--- src/rtl/datapath_pkg.sv ---
// Shared opcode encoding and widths for the load/ALU pipeline.
package datapath_pkg;

   localparam int OPW = 3;

   typedef enum logic [OPW-1:0] {
      OP_ADD   = 3'b000,
      OP_SUB   = 3'b001,
      OP_AND   = 3'b010,
      OP_OR    = 3'b011,
      OP_XOR   = 3'b100,
      OP_MINU  = 3'b101,
      OP_MAXU  = 3'b110,
      OP_PASSA = 3'b111
   } opcode_e;

endpackage

--- src/rtl/datapath_if.sv ---
// Operand/result handshake bundle: master is the producer/consumer side, slave is the pipeline.
interface datapath_if #(
   parameter int WIDTH = 8
);
   logic                          ld;
   logic                          in_ready;
   logic [datapath_pkg::OPW-1:0]  op;
   logic [WIDTH-1:0]              A;
   logic [WIDTH-1:0]              B;
   logic                          out_ready;
   logic                          out_valid;
   logic [WIDTH-1:0]              outA;
   logic [WIDTH-1:0]              outB;
   logic [WIDTH-1:0]              outC;
   logic                          carry;
   logic                          ovf;

   modport master (
      output ld, op, A, B, out_ready,
      input  in_ready, out_valid, outA, outB, outC, carry, ovf
   );

   modport slave (
      input  ld, op, A, B, out_ready,
      output in_ready, out_valid, outA, outB, outC, carry, ovf
   );
endinterface

--- src/rtl/datapath_alu.sv ---
// Combinational ALU with unsigned carry/borrow and signed overflow flags.
// Define DATAPATH_SAT_EN to clamp ADD/SUB to the signed range on overflow.
module datapath_alu
   import datapath_pkg::*;
#(
   parameter int WIDTH = 8
) (
   input  logic [WIDTH-1:0] a,
   input  logic [WIDTH-1:0] b,
   input  opcode_e          op,
   output logic [WIDTH-1:0] result,
   output logic             carry,
   output logic             ovf
);

   logic [WIDTH:0]          sum_w;
   logic [WIDTH:0]          dif_w;
   logic                    add_ovf;
   logic                    sub_ovf;
   logic signed [WIDTH-1:0] add_res;
   logic signed [WIDTH-1:0] sub_res;

   assign sum_w   = {1'b0, a} + {1'b0, b};
   assign dif_w   = {1'b0, a} - {1'b0, b};
   // Overflow iff the result sign disagrees with what the operand signs force.
   assign add_ovf = (a[WIDTH-1] == b[WIDTH-1]) && (sum_w[WIDTH-1] != a[WIDTH-1]);
   assign sub_ovf = (a[WIDTH-1] != b[WIDTH-1]) && (dif_w[WIDTH-1] != a[WIDTH-1]);

`ifdef DATAPATH_SAT_EN
   // On overflow the true result has the sign of a, so clamp toward that side.
   function automatic logic signed [WIDTH-1:0] sat_fn(
      input logic signed [WIDTH-1:0] raw,
      input logic                    ov,
      input logic                    neg
   );
      logic signed [WIDTH-1:0] lim;
      lim = {neg, {(WIDTH-1){~neg}}};
      return ov ? lim : raw;
   endfunction

   assign add_res = sat_fn(sum_w[WIDTH-1:0], add_ovf, a[WIDTH-1]);
   assign sub_res = sat_fn(dif_w[WIDTH-1:0], sub_ovf, a[WIDTH-1]);
`else
   assign add_res = sum_w[WIDTH-1:0];
   assign sub_res = dif_w[WIDTH-1:0];
`endif

   always_comb begin
      result = '0;
      carry  = 1'b0;
      ovf    = 1'b0;
      case (op)
         OP_ADD: begin
            result = add_res;
            carry  = sum_w[WIDTH];
            ovf    = add_ovf;
         end
         OP_SUB: begin
            result = sub_res;
            carry  = dif_w[WIDTH];
            ovf    = sub_ovf;
         end
         OP_AND:   result = a & b;
         OP_OR:    result = a | b;
         OP_XOR:   result = a ^ b;
         OP_MINU:  result = (a < b) ? a : b;
         OP_MAXU:  result = (a < b) ? b : a;
         OP_PASSA: result = a;
         default:  result = '0;
      endcase
   end

endmodule

--- src/rtl/datapath_pipe.sv ---
// Two-stage operand-capture / ALU-result pipeline with valid/ready flow control.
// ALU saturation is selected by the DATAPATH_SAT_EN macro (see datapath_alu).
module datapath_pipe
   import datapath_pkg::*;
#(
   parameter int WIDTH = 8
) (
   input  logic     clk,
   input  logic     clr,
   datapath_if.slave bus
);

   logic             vld_p1_d, vld_p1_q;
   logic [WIDTH-1:0] a_p1_d,   a_p1_q;
   logic [WIDTH-1:0] b_p1_d,   b_p1_q;
   opcode_e          op_p1_d,  op_p1_q;

   logic             vld_p2_d, vld_p2_q;
   logic [WIDTH-1:0] a_p2_d,   a_p2_q;
   logic [WIDTH-1:0] b_p2_d,   b_p2_q;
   logic [WIDTH-1:0] c_p2_d,   c_p2_q;
   logic             cy_p2_d,  cy_p2_q;
   logic             ov_p2_d,  ov_p2_q;

   logic             s2_free;
   logic             in_ready;
   logic             accept;
   logic [WIDTH-1:0] alu_res;
   logic             alu_cy;
   logic             alu_ov;

   assign s2_free  = ~vld_p2_q | bus.out_ready;
   assign in_ready = ~vld_p1_q | s2_free;
   assign accept   = bus.ld & in_ready;

   datapath_alu #(.WIDTH(WIDTH)) u_alu (
      .a      (a_p1_q),
      .b      (b_p1_q),
      .op     (op_p1_q),
      .result (alu_res),
      .carry  (alu_cy),
      .ovf    (alu_ov)
   );

   always_comb begin
      vld_p1_d = vld_p1_q;
      a_p1_d   = a_p1_q;
      b_p1_d   = b_p1_q;
      op_p1_d  = op_p1_q;
      vld_p2_d = vld_p2_q;
      a_p2_d   = a_p2_q;
      b_p2_d   = b_p2_q;
      c_p2_d   = c_p2_q;
      cy_p2_d  = cy_p2_q;
      ov_p2_d  = ov_p2_q;

      // Stage 1: operand capture; a simultaneous advance and accept keeps S1 full.
      if (accept) begin
         vld_p1_d = 1'b1;
         a_p1_d   = bus.A;
         b_p1_d   = bus.B;
         op_p1_d  = opcode_e'(bus.op);
      end else if (s2_free) begin
         vld_p1_d = 1'b0;
      end

      // Stage 2: data only loads for a real item so idle outputs stay quiet.
      if (s2_free) begin
         vld_p2_d = vld_p1_q;
         if (vld_p1_q) begin
            a_p2_d  = a_p1_q;
            b_p2_d  = b_p1_q;
            c_p2_d  = alu_res;
            cy_p2_d = alu_cy;
            ov_p2_d = alu_ov;
         end
      end
   end

   always_ff @(posedge clk) begin
      if (clr) begin
         vld_p1_q <= 1'b0;
         vld_p2_q <= 1'b0;
         a_p2_q   <= '0;
         b_p2_q   <= '0;
         c_p2_q   <= '0;
         cy_p2_q  <= 1'b0;
         ov_p2_q  <= 1'b0;
      end else begin
         vld_p1_q <= vld_p1_d;
         vld_p2_q <= vld_p2_d;
         a_p2_q   <= a_p2_d;
         b_p2_q   <= b_p2_d;
         c_p2_q   <= c_p2_d;
         cy_p2_q  <= cy_p2_d;
         ov_p2_q  <= ov_p2_d;
      end
      a_p1_q  <= a_p1_d;
      b_p1_q  <= b_p1_d;
      op_p1_q <= op_p1_d;
   end

   assign bus.in_ready  = in_ready;
   assign bus.out_valid = vld_p2_q;
   assign bus.outA      = a_p2_q;
   assign bus.outB      = b_p2_q;
   assign bus.outC      = c_p2_q;
   assign bus.carry     = cy_p2_q;
   assign bus.ovf       = ov_p2_q;

endmodule

--- src/flat_wrapper.sv ---
// flat-port wrapper written by rule: the top's interface ports become plain ports
module datapath_pipe_flat import datapath_pkg::*;
#(
   parameter int WIDTH = 8
)
  (clk, clr, bus_ld, bus_op, bus_A, bus_B, bus_out_ready, bus_in_ready, bus_out_valid, bus_outA, bus_outB, bus_outC, bus_carry, bus_ovf);
  datapath_if #(.WIDTH(WIDTH)) bus_i ();
  input  logic clk;
  input  logic clr;
  input wire logic [$bits(bus_i.ld)-1:0] bus_ld;
  input wire logic [$bits(bus_i.op)-1:0] bus_op;
  input wire logic [$bits(bus_i.A)-1:0] bus_A;
  input wire logic [$bits(bus_i.B)-1:0] bus_B;
  input wire logic [$bits(bus_i.out_ready)-1:0] bus_out_ready;
  output wire logic [$bits(bus_i.in_ready)-1:0] bus_in_ready;
  output wire logic [$bits(bus_i.out_valid)-1:0] bus_out_valid;
  output wire logic [$bits(bus_i.outA)-1:0] bus_outA;
  output wire logic [$bits(bus_i.outB)-1:0] bus_outB;
  output wire logic [$bits(bus_i.outC)-1:0] bus_outC;
  output wire logic [$bits(bus_i.carry)-1:0] bus_carry;
  output wire logic [$bits(bus_i.ovf)-1:0] bus_ovf;
  assign bus_i.ld = bus_ld;
  assign bus_i.op = bus_op;
  assign bus_i.A = bus_A;
  assign bus_i.B = bus_B;
  assign bus_i.out_ready = bus_out_ready;
  assign bus_in_ready = bus_i.in_ready;
  assign bus_out_valid = bus_i.out_valid;
  assign bus_outA = bus_i.outA;
  assign bus_outB = bus_i.outB;
  assign bus_outC = bus_i.outC;
  assign bus_carry = bus_i.carry;
  assign bus_ovf = bus_i.ovf;
  datapath_pipe #(.WIDTH(WIDTH)) u_core (.clk(clk), .clr(clr), .bus(bus_i));
endmodule
--- config.mk ---
export PLATFORM = ihp-sg13g2
export DESIGN_NAME = datapath_pipe_flat
export DESIGN_NICKNAME = d
export VERILOG_FILES = /design/src/rtl/datapath_pkg.sv /design/src/rtl/datapath_if.sv /design/src/rtl/datapath_alu.sv /design/src/rtl/datapath_pipe.sv /design/src/flat_wrapper.sv
export SDC_FILE = /design/constraint.sdc
export NUM_CORES = 1
export LEC_CHECK = 0
export BUFFER_PORTS_ARGS = -buffer_cell sg13g2_buf_2
export CORE_ASPECT_RATIO = 0.7
export CORE_MARGIN = 20
export CORE_UTILIZATION = 31
export DETAILED_ROUTE_END_ITERATION = 10
export HOLD_SLACK_MARGIN = 0.03
export PLACE_DENSITY = 0.57
export SKIP_LAST_GASP = 1
export SYNTH_ARGS = -nofsm -noshare
export SYNTH_HDL_FRONTEND = slang
export SYNTH_SLANG_ARGS = --single-unit
export TNS_END_PERCENT = 100
--- constraint.sdc ---
create_clock -name clk -period 3.2 [get_ports clk]
set_input_delay 0.64 -clock clk [delete_from_list [all_inputs] [get_ports clk]]
set_output_delay 0.64 -clock clk [all_outputs]
set_load 0.05 [all_outputs]
==> flow_metrics.py, run 1 <==
metrics = {
    "clock_tree": {
        "cts_buffer_depth": 2,
        "cts_tree": "done",
        "cts.htree.levels": 3,
        "root_buffer": "buf_8",
        "insertion_delay_ps": 180,
        "cts_resized": 0,
        "cts.sinks": 47,
        "cts_made_buffers": 9,
        "clkTransAtPathRegs_ps": 30,
        "cts_setup_buffers": 0,
        "holdBufCountCts": 0,
    },
    "pwr": {
        "powerDensity_nw_per_um2": 244,
        "irDropWorstVdd_mv": 5.69,
        "leakagePower_nw": 727,
    },
    "critical_path": {
        "start_kind": "flip-flop",
        "reg2regPathDepth": 10,
        "crit_path_start": "u_core.a_p1_q[1]",
        "r2r-start": "u_core.a_p1_q[1]",
        "path_max_fanout": 7,
        "critPathArrivalTime_ps": 2080,
        "crit_end": "u_core.bus.outC[7]",
        "regToRegSetupSlack_ps": 1180,
        "cp.required_ps": 3250,
        "endpoint_kind": "flip-flop",
        "critical_path_class": "reg2reg",
        "r2r-end": "u_core.bus.outC[7]",
    },
    "yosys": {
        "synth_top_cell_by_area": "dfrbpq_1",
        "ys_seq_elements": 47,
        "ys.flop_type": "dfrbpq_1",
        "synth_mux_area_share_pct": 8.01,
        "synth_cells": 377,
        "synth_common_cells": "nand2_1, dfrbpq_1, a21oi_1",
        "yosysMostFrequentCell": "nand2_1",
        "synth_xor_area_share_pct": 3.29,
        "ys_top_cells_by_area": "dfrbpq_1, nand2_1, mux2_1, a21oi_1, o21ai_1",
        "syn_avg_cell_area_sq_um": 15.2,
        "netlist.area_leader.share_pct": 40.2,
        "yosysUniqueCellTypes": 32,
        "synth_warnings": 1,
        "synth_comb_area_leader": "compound AO/OA/AOI/OAI gates",
        "synthSimpleGateAreaFrac_pct": 18.3,
        "syn_area_sq_um": 5730,
        "synth_compound_area_share_pct": 21.3,
        "ys_seq_area_share_pct": 40.2,
    },
    "timing": {
        "finalHoldViolations": 0,
        "drv_slew": 0,
        "fin_crit_sh_pct": 63.3,
        "tns_ps": 0,
        "tightest_slew_ps": 391,
        "skew_ps": 4.68,
        "relSlewSlack_pct": 84.4,
        "maxClockFrequency_ghz": 0.494,
        "setup_viol": 0,
        "drv_fanout": 0,
        "fin_ws_ps": 1180,
        "worst_hold_slack_ps": 296,
        "rsz0062_at_grt": "no",
        "fin_crit_ps": 2020,
    },
    "global_routing": {
        "grt_pass1_wl_microns": 19400,
        "gr-usage-all-layers_pct": 5.48,
        "grt_pass1_vias": 3039,
        "overflow": 0,
        "antenna_found_initial": 0,
        "grt_max_degree": 9,
    },
    "floorplan": {
        "taps": 0,
        "core_sq_um": 17800,
        "die_area_sq_um": 31100,
        "start_util_pct": 32.2,
        "rows": 29,
        "die_x_microns": 202,
        "boundaryPins": 51,
        "dieHeight_microns": 154,
    },
    "detailed_routing": {
        "first_pass_iters": 4,
        "drt_iter0_markers": 112,
        "ant_nets": 0,
        "drt-total-wl_microns": 12600,
        "vias": 2810,
        "wl_per_cell_microns": 25.8,
        "drcViolationCount": 0,
        "via_per_inst": 5.78,
    },
    "cells_and_area": {
        "utilization_pct": 36.8,
        "finalNonFillerCells": 486,
        "n_fill_cell": 1164,
        "area_growth_syn_to_layout_pct": 14.3,
        "drive_gt1_share_pct": 14.2,
        "nNetsFinal": 510,
        "diodes": 0,
    },
    "place": {
        "globalplace.congestion": 0.535,
        "dp_hpwl_microns": 10200,
        "dpl_worst_slack_ps": 1150,
        "port_buffers": 50,
        "dp_cells": 476,
    },
    "min_path": {
        "hold_path.class": "reg2reg",
    },
    "flow_run": {
        "cap_violations": 0,
    },
    "outcome": {
        "status": "finished clean",
    },
}
-- cells by family after synthesis --
| group | count (synthesis) |
|---|---|
| other | 1 |
| xor gates and xnor gates | 13 |
| AOI/OAI and AO/OA | 120 |
| muxes | 25 |
| and+or+nand+nor | 127 |
| DFF | 47 |
| buffers and inverters | 44 |
-- area by class of cell --
| class | instances | area, sq um | area share [%] |
|---|---|---|---|
| clock buffers | 9 | 212 | 3.24 |
| repair buffers | 83 | 693 | 10.6 |
| flip-flops and latches | 47 | 2300 | 35.2 |
| multi-input cells | 285 | 2920 | 44.5 |
| inverters | 14 | 78.0 | 1.19 |
| clock inverters | 1 | 5.44 | 0.0831 |
| tie cells | 47 | 341 | 5.21 |
-- flip-flops by register name, indices dropped and copies added (netlist names) --
signal                cells
u_core.a_p1_q             8
u_core.b_p1_q             8
u_core.bus.carry          1
u_core.bus.outA           8
u_core.bus.outB           8
u_core.bus.outC           8
u_core.bus.out_valid      1
u_core.bus.ovf            1
u_core.op_p1_q            3
u_core.vld_p1_q           1
-- metal layers --
metal   wire (microns)  global-route usage [%]  up-vias
Metal1               -                       -     1515
Metal2            5580                    11.1     1253
Metal3            6790                    10.8       40
Metal4             174                       0        2
Metal5               3                       0        -
-- layout by cell type (no fill, tap or decap), drive strengths merged --
master   n
buf     92
nand2   57
dfrbpq  47
tiehi   47
a21oi   45
o21ai   41
mux2    25
nor2    19
inv     15
nand2b  14
a22oi   12
a21o    12
a221oi  10
nor3    10
nand3    9
xnor2    8
nor2b    6
xor2     5
or2      4
and2     3
and3     3
nand3b   1
or3      1
-- worst min path at each step --
stage | depth (start not counted) | endpoint | startpoint | slack [ps]
3_3_place_gp | 2 | u_core.bus.outB[0] | u_core.bus.outB[0] | 280
2_1_floorplan | 2 | u_core.bus.out_valid | u_core.vld_p1_q | 290
3_5_place_dp | 2 | u_core.bus.outB[2] | u_core.bus.outB[2] | 290
4_1_cts | 2 | u_core.bus.outA[7] | u_core.bus.outA[7] | 300
5_1_grt | 2 | u_core.bus.outA[7] | u_core.bus.outA[7] | 320
6_report | 2 | u_core.bus.outA[7] | u_core.bus.outA[7] | 300
-- where the power goes --
| part | switching, mW | internal (mW) |
|---|---|---|
| sequential | 0.0285 | 0.847 |
| clock | 0.150 | 0.208 |
| combinational | 0.226 | 0.138 |
-- metrics by stage --
stage	power (mW)	area, sq um
after floorplan	1.18	6060
after global placement	1.24	6330
after detailed placement	1.24	6330
after CTS	1.61	6550
after global routing	1.67	6550
final	1.60	6550
-- critical path, cell delays in order (launching register included) --
cell and delay [ps]:
dfrbpq_1 220, buf_1 140, nor2_2 180, o21ai_1 160
a221oi_1 280, a21o_2 200, a21oi_2 140, o21ai_1 220
a21o_1 160, nand3_1 90, a21oi_1 110
No activity file was read; power rests on OpenSTA's default activity.
==> inputs of run 2 (changes only) <==
- clock period: 3.2 -> 2 ns (I/O delays scaled with it)
==> run 2 against run 1 <==
  * Global-route usage up 0.056 points
  * First-iteration DRC count unchanged
  * Cell count rose by 1.0%
  * Final area grew 1.1%
  * Combinational power grew 64%
  * Register-to-register slack worse by 1000 ps
  * Sequential share of layout area decreased by 0.39 points
  * Non-clock buffer count grew 5
  * Clock-buffer cell count unchanged
  * Die area unchanged
==> flow_metrics.py, run 2 (synthesized netlist as in run 1, its figures left out) <==
metrics = {
    "clock_tree": {
        "cts_made_buffers": 9,
        "holdBufCountCts": 0,
        "clkTransAtPathRegs_ps": 30,
        "cts_tree": "done",
        "cts.sinks": 47,
        "root_buffer": "buf_8",
        "insertion_delay_ps": 180,
        "cts_resized": 0,
        "cts_buffer_depth": 2,
        "cts.htree.levels": 3,
        "cts_setup_buffers": 0,
    },
    "floorplan": {
        "core_sq_um": 17800,
        "rows": 29,
        "boundaryPins": 51,
        "start_util_pct": 32.2,
        "die_area_sq_um": 31100,
        "die_x_microns": 202,
        "taps": 0,
        "dieHeight_microns": 154,
    },
    "pwr": {
        "irDropWorstVdd_mv": 5.28,
        "power.total_mw": 2.58,
        "powerDensity_nw_per_um2": 389,
        "leakagePower_nw": 724,
    },
    "cells_and_area": {
        "nNetsFinal": 515,
        "area_growth_syn_to_layout_pct": 15.6,
        "final_cell_mix": "nand2_1, buf_2, dfrbpq_1, tiehi, a21oi_1",
        "drive_gt1_share_pct": 14.9,
        "multiInputGateArea_sq_um": 2920,
        "final_common_cell": "nand2_1",
        "n_fill_cell": 1168,
        "register_area_sq_um": 2300,
        "diodes": 0,
        "final_cell_area_sq_um": 6620,
        "finalNonFillerCells": 491,
    },
    "detailed_routing": {
        "wl_metal2_microns": 5420,
        "vias": 2854,
        "drt_iter0_markers": 112,
        "first_pass_iters": 4,
        "ant_nets": 0,
        "route.metal3.wl_microns": 6910,
        "drt-total-wl_microns": 12700,
        "wl_per_cell_microns": 25.8,
        "via_per_inst": 5.81,
        "route.metal4.wl_microns": 324,
        "drcViolationCount": 0,
    },
    "timing": {
        "setup_viol": 0,
        "relSlewSlack_pct": 86.1,
        "tightest_slew_ps": 349,
        "drv_slew": 0,
        "rsz0062_at_grt": "no",
        "tns_ps": 0,
        "finalHoldViolations": 0,
        "fin_crit_ps": 1860,
        "drv_fanout": 0,
        "skew_ps": 4.16,
        "fin_crit_sh_pct": 92.8,
        "maxClockFrequency_ghz": 0.539,
    },
    "min_path": {
        "hold_path.class": "reg2reg",
        "hold_depth": 2,
        "min_to": "u_core.bus.outB[4]",
        "hp-start": "u_core.bus.outB[4]",
    },
    "critical_path": {
        "path_cells": "buf_1 > a22oi_1 > nor2_1 > a221oi_1 > a21o_2 > a21oi_2 > o21ai_1 > a21o_1 > nand3_1 > a21oi_1",
        "regToRegSetupSlack_ps": 140,
        "slowest_delay_ps": 230,
        "crit_buf_inv": 1,
        "endpoint_kind": "flip-flop",
        "start_kind": "flip-flop",
        "critPathArrivalTime_ps": 1910,
        "critPathTopFamily": "compound AO/OA/AOI/OAI gates",
        "r2r-end": "u_core.bus.outC[7]",
        "cp_slowest_cell": "a221oi_1",
        "r2r-start": "u_core.b_p1_q[1]",
        "reg2regPathDepth": 10,
        "crit_path_start": "u_core.b_p1_q[1]",
        "critical_path_class": "reg2reg",
        "cp.required_ps": 2060,
        "path_max_fanout": 8,
    },
    "global_routing": {
        "antenna_found_initial": 0,
        "grt_pass1_vias": 3012,
        "grt_pass1_wl_microns": 19400,
        "overflow": 0,
        "gr-usage-all-layers_pct": 5.53,
        "grt_max_degree": 9,
    },
    "flow_run": {
        "cap_violations": 0,
    },
    "place": {
        "dp_hpwl_microns": 10300,
        "dp_cells": 481,
        "globalplace.congestion": 0.540,
        "port_buffers": 50,
        "place_area_sq_um": 6400,
    },
    "outcome": {
        "status": "finished clean",
    },
}
## run 2: cell types whose count changed in the layout (fill, tap and decap cells not counted), sizes merged
cell / change
buf: +5
## run 2: power breakdown
part           internal (mW)  total, mW  switching, mW
clock network          0.332      0.580          0.247
logic                  0.230      0.598          0.369
registers               1.35       1.40         0.0454
## run 2: worst max path at each step
stage	depth (start not counted)	end	slack (ps)
finish	10	u_core.bus.outC[7]	140
floorplan	6	u_core.a_p1_q[7]	400
detailed placement	10	u_core.bus.outC[7]	190
global route	10	u_core.bus.outC[7]	8
global placement	10	u_core.bus.outC[7]	270
CTS	10	u_core.bus.outC[7]	170
## run 2: per-layer routing
| metal | global-route usage [%] | up-vias | share of wire, % |
|---|---|---|---|
| Metal5 | 0 | - | 0 |
| Metal4 | 0 | 0 | 2.6 |
| Metal3 | 11.0 | 66 | 55 |
| Metal2 | 11.0 | 1262 | 43 |
| Metal1 | - | 1526 | - |
## run 2: worst min-delay path, cell delays in order (launching register included)
cell	delay, ps
dfrbpq_1	170
nand2_1	30
a21oi_1	50
## run 2: per-stage QoR
step	hold slack (ps)	util [%]	setup slack [ps]
after CTS	295	37.2	171
final	293	37.2	145
after global placement	289	36.0	274
after global routing	304	37.2	8.36
after detailed placement	287	36.0	192
after floorplan	291	-	395
## run 2: cell type report
type / count / share of cell area [%]
clock buffer: 9 / 3.21
clock inverter: 1 / 0.0822
inverter: 14 / 1.18
multi-input combinational: 285 / 44.0
sequential: 47 / 34.8
tie: 47 / 5.15
timing repair buffer: 88 / 11.6
==> inputs of run 3 (changes only) <==
- CELL_PAD_IN_SITES_DETAIL_PLACEMENT: unset -> 2
- CELL_PAD_IN_SITES_GLOBAL_PLACEMENT: unset -> 2
- PLACE_DENSITY: 0.57 -> 0.78
==> run 3 against run 2 <==
  * Sequential share of layout area shrank 0.32 points
  * Worst setup slack got worse by 24 ps
  * Worst hold slack worse by 1.7 ps
  * Core utilization rose by 0.35 points
  * Clock skew is 1.7 ps lower
  * Sequential cell count did not move
  * Non-clock buffer count is 7 higher
  * Critical path depth stayed put
  * Largest power group unchanged
  * Clock-buffer cell count did not move
==> flow_metrics.py, run 3 (synthesized netlist as in run 1, its figures left out) <==
metrics = {
    "outcome": {
        "status": "finished clean",
    },
    "pwr": {
        "pwr-share-comb_pct": 24.0,
        "irDropWorstVdd_mv": 10.8,
        "p_sw_mw": 0.685,
        "internal-power_mw": 1.92,
        "seqPwrFrac_pct": 53.8,
        "clockPowerShare_pct": 22.2,
        "sw_frac_of_total_pct": 26.3,
        "leakagePower_nw": 698,
        "powerDensity_nw_per_um2": 391,
    },
    "timing": {
        "relSlewSlack_pct": 83.2,
        "tns_ps": 0,
        "drv_fanout": 0,
        "tightest_slew_ps": 422,
        "maxClockFrequency_ghz": 0.532,
        "finalHoldViolations": 0,
        "setup_viol": 0,
        "fin_crit_sh_pct": 93.9,
        "drv_slew": 0,
        "skew_ps": 2.49,
        "fin_crit_ps": 1880,
    },
    "critical_path": {
        "critPathArrivalTime_ps": 1940,
        "cp_slowest_cell": "dfrbpq_1",
        "critPathTopFamily": "compound AO/OA/AOI/OAI gates",
        "endpoint_kind": "flip-flop",
        "slowest_delay_ps": 230,
        "crit_buf_inv": 1,
        "regToRegSetupSlack_ps": 120,
        "cp_common_cell": "o21ai_1",
        "path_max_fanout": 7,
        "cp.required_ps": 2060,
        "critical_path_class": "reg2reg",
        "path_cells": "buf_1 > nand2_1 > o21ai_1 > a221oi_1 > a21o_2 > a21oi_2 > o21ai_1 > a21oi_1 > o21ai_1 > a21oi_1",
        "start_kind": "flip-flop",
    },
    "detailed_routing": {
        "drcViolationCount": 0,
        "drt-total-wl_microns": 14700,
        "vias": 2926,
        "via_per_inst": 5.88,
        "ant_nets": 0,
        "wl_per_cell_microns": 29.6,
        "drt_iter0_markers": 119,
        "first_pass_iters": 4,
    },
    "global_routing": {
        "antenna_found_initial": 0,
        "grtUsagemetal4_pct": 0,
        "grt_pass1_vias": 3203,
        "overflow": 0,
        "grt_pass1_wl_microns": 22600,
        "gr-usage-all-layers_pct": 6.38,
        "use_metal3_pct": 11.6,
        "grt_use_metal2_pct": 14.2,
        "grt_max_degree": 9,
        "grt-busiest-layer": "Metal2",
    },
    "floorplan": {
        "rows": 29,
        "die_x_microns": 202,
        "core_sq_um": 17800,
        "taps": 0,
        "die_area_sq_um": 31100,
        "boundaryPins": 51,
        "dieHeight_microns": 154,
        "start_util_pct": 32.2,
    },
    "place": {
        "port_buffers": 50,
        "globalplace.congestion": 0.526,
        "dp_hpwl_microns": 12000,
    },
    "cells_and_area": {
        "final_common_cell": "nand2_1",
        "diodes": 0,
        "utilization_pct": 37.6,
        "final_cell_mix": "nand2_1, buf_2, dfrbpq_1, tiehi, a21oi_1",
        "drive_gt1_share_pct": 15.3,
        "nNetsFinal": 522,
        "area_growth_syn_to_layout_pct": 16.7,
    },
    "clock_tree": {
        "cts.sinks": 47,
        "insertion_delay_ps": 180,
        "clkTransAtPathRegs_ps": 30,
        "cts_made_buffers": 9,
        "cts.htree.levels": 3,
        "cts_tree": "done",
        "cts_buffer_depth": 2,
        "root_buffer": "buf_8",
        "holdBufCountCts": 0,
    },
    "flow_run": {
        "cap_violations": 0,
    },
    "min_path": {
        "hold_path.class": "reg2reg",
    },
}
run 3: cell types whose count changed in the layout (fill, tap and decap cells not counted), sizes merged:
cell  previous run  this run
buf             97       104
run 3: metal layers:
| layer | part of all wire [%] | routed length (microns) |
|---|---|---|
| Metal2 | 50 | 7430 |
| Metal3 | 49 | 7190 |
| Metal4 | 0.66 | 97 |
| Metal5 | 0.088 | 13 |
run 3: worst register-to-register path: stages, from the launching register on:
cell,delay [ps]
dfrbpq_1,230
buf_1,180
nand2_1,130
o21ai_1,210
a221oi_1,170
a21o_2,200
a21oi_2,170
o21ai_1,170
a21oi_1,120
o21ai_1,90
a21oi_1,90
run 3: path summary, 6_finish.rpt:
kind / depth (start not counted) / to / start
setup / recovery: 10 / u_core.bus.carry / u_core.b_p1_q[0]
hold / removal: 2 / u_core.bus.outB[0] / u_core.bus.outB[0]
setup reg to reg: 10 / u_core.bus.carry / u_core.b_p1_q[0]
hold reg to reg: 2 / u_core.bus.outB[0] / u_core.bus.outB[0]
run 3: power groups by stage:
stage	combinational, mW	sequential, mW	clock [mW]
5_1_grt	0.685	1.41	0.632
3_5_place_dp	0.615	1.42	0
2_1_floorplan	0.431	1.45	0
3_3_place_gp	0.600	1.41	0
4_1_cts	0.619	1.41	0.595
6_report	0.626	1.41	0.579
run 3: layout make-up:
class	count	area, sq um
fill	1289	11100
multi-input combinational	285	2920
sequential	47	2300
timing repair buffer	95	827
tie	47	341
clock buffer	9	212
inverter	14	78.0
clock inverter	1	5.44
run 3: timing repair:
item | in CTS | in global routing
gates resized for setup | 0 | 1
setup buffers | 0 | 3
endpoints found under the hold margin | 0 | 0
endpoints found under the setup margin | 0 | 2
run 3: through the flow:
stage	instances	setup slack [ps]	total power [mW]	area [sq um]	hold slack, ps
finish	498	121	2.61	6680	292
CTS	495	133	2.62	6660	296
floorplan	423	395	1.88	6060	291
global placement	485	271	2.01	6440	287
global route	498	-25.8	2.73	6680	305
detailed placement	485	153	2.03	6440	287
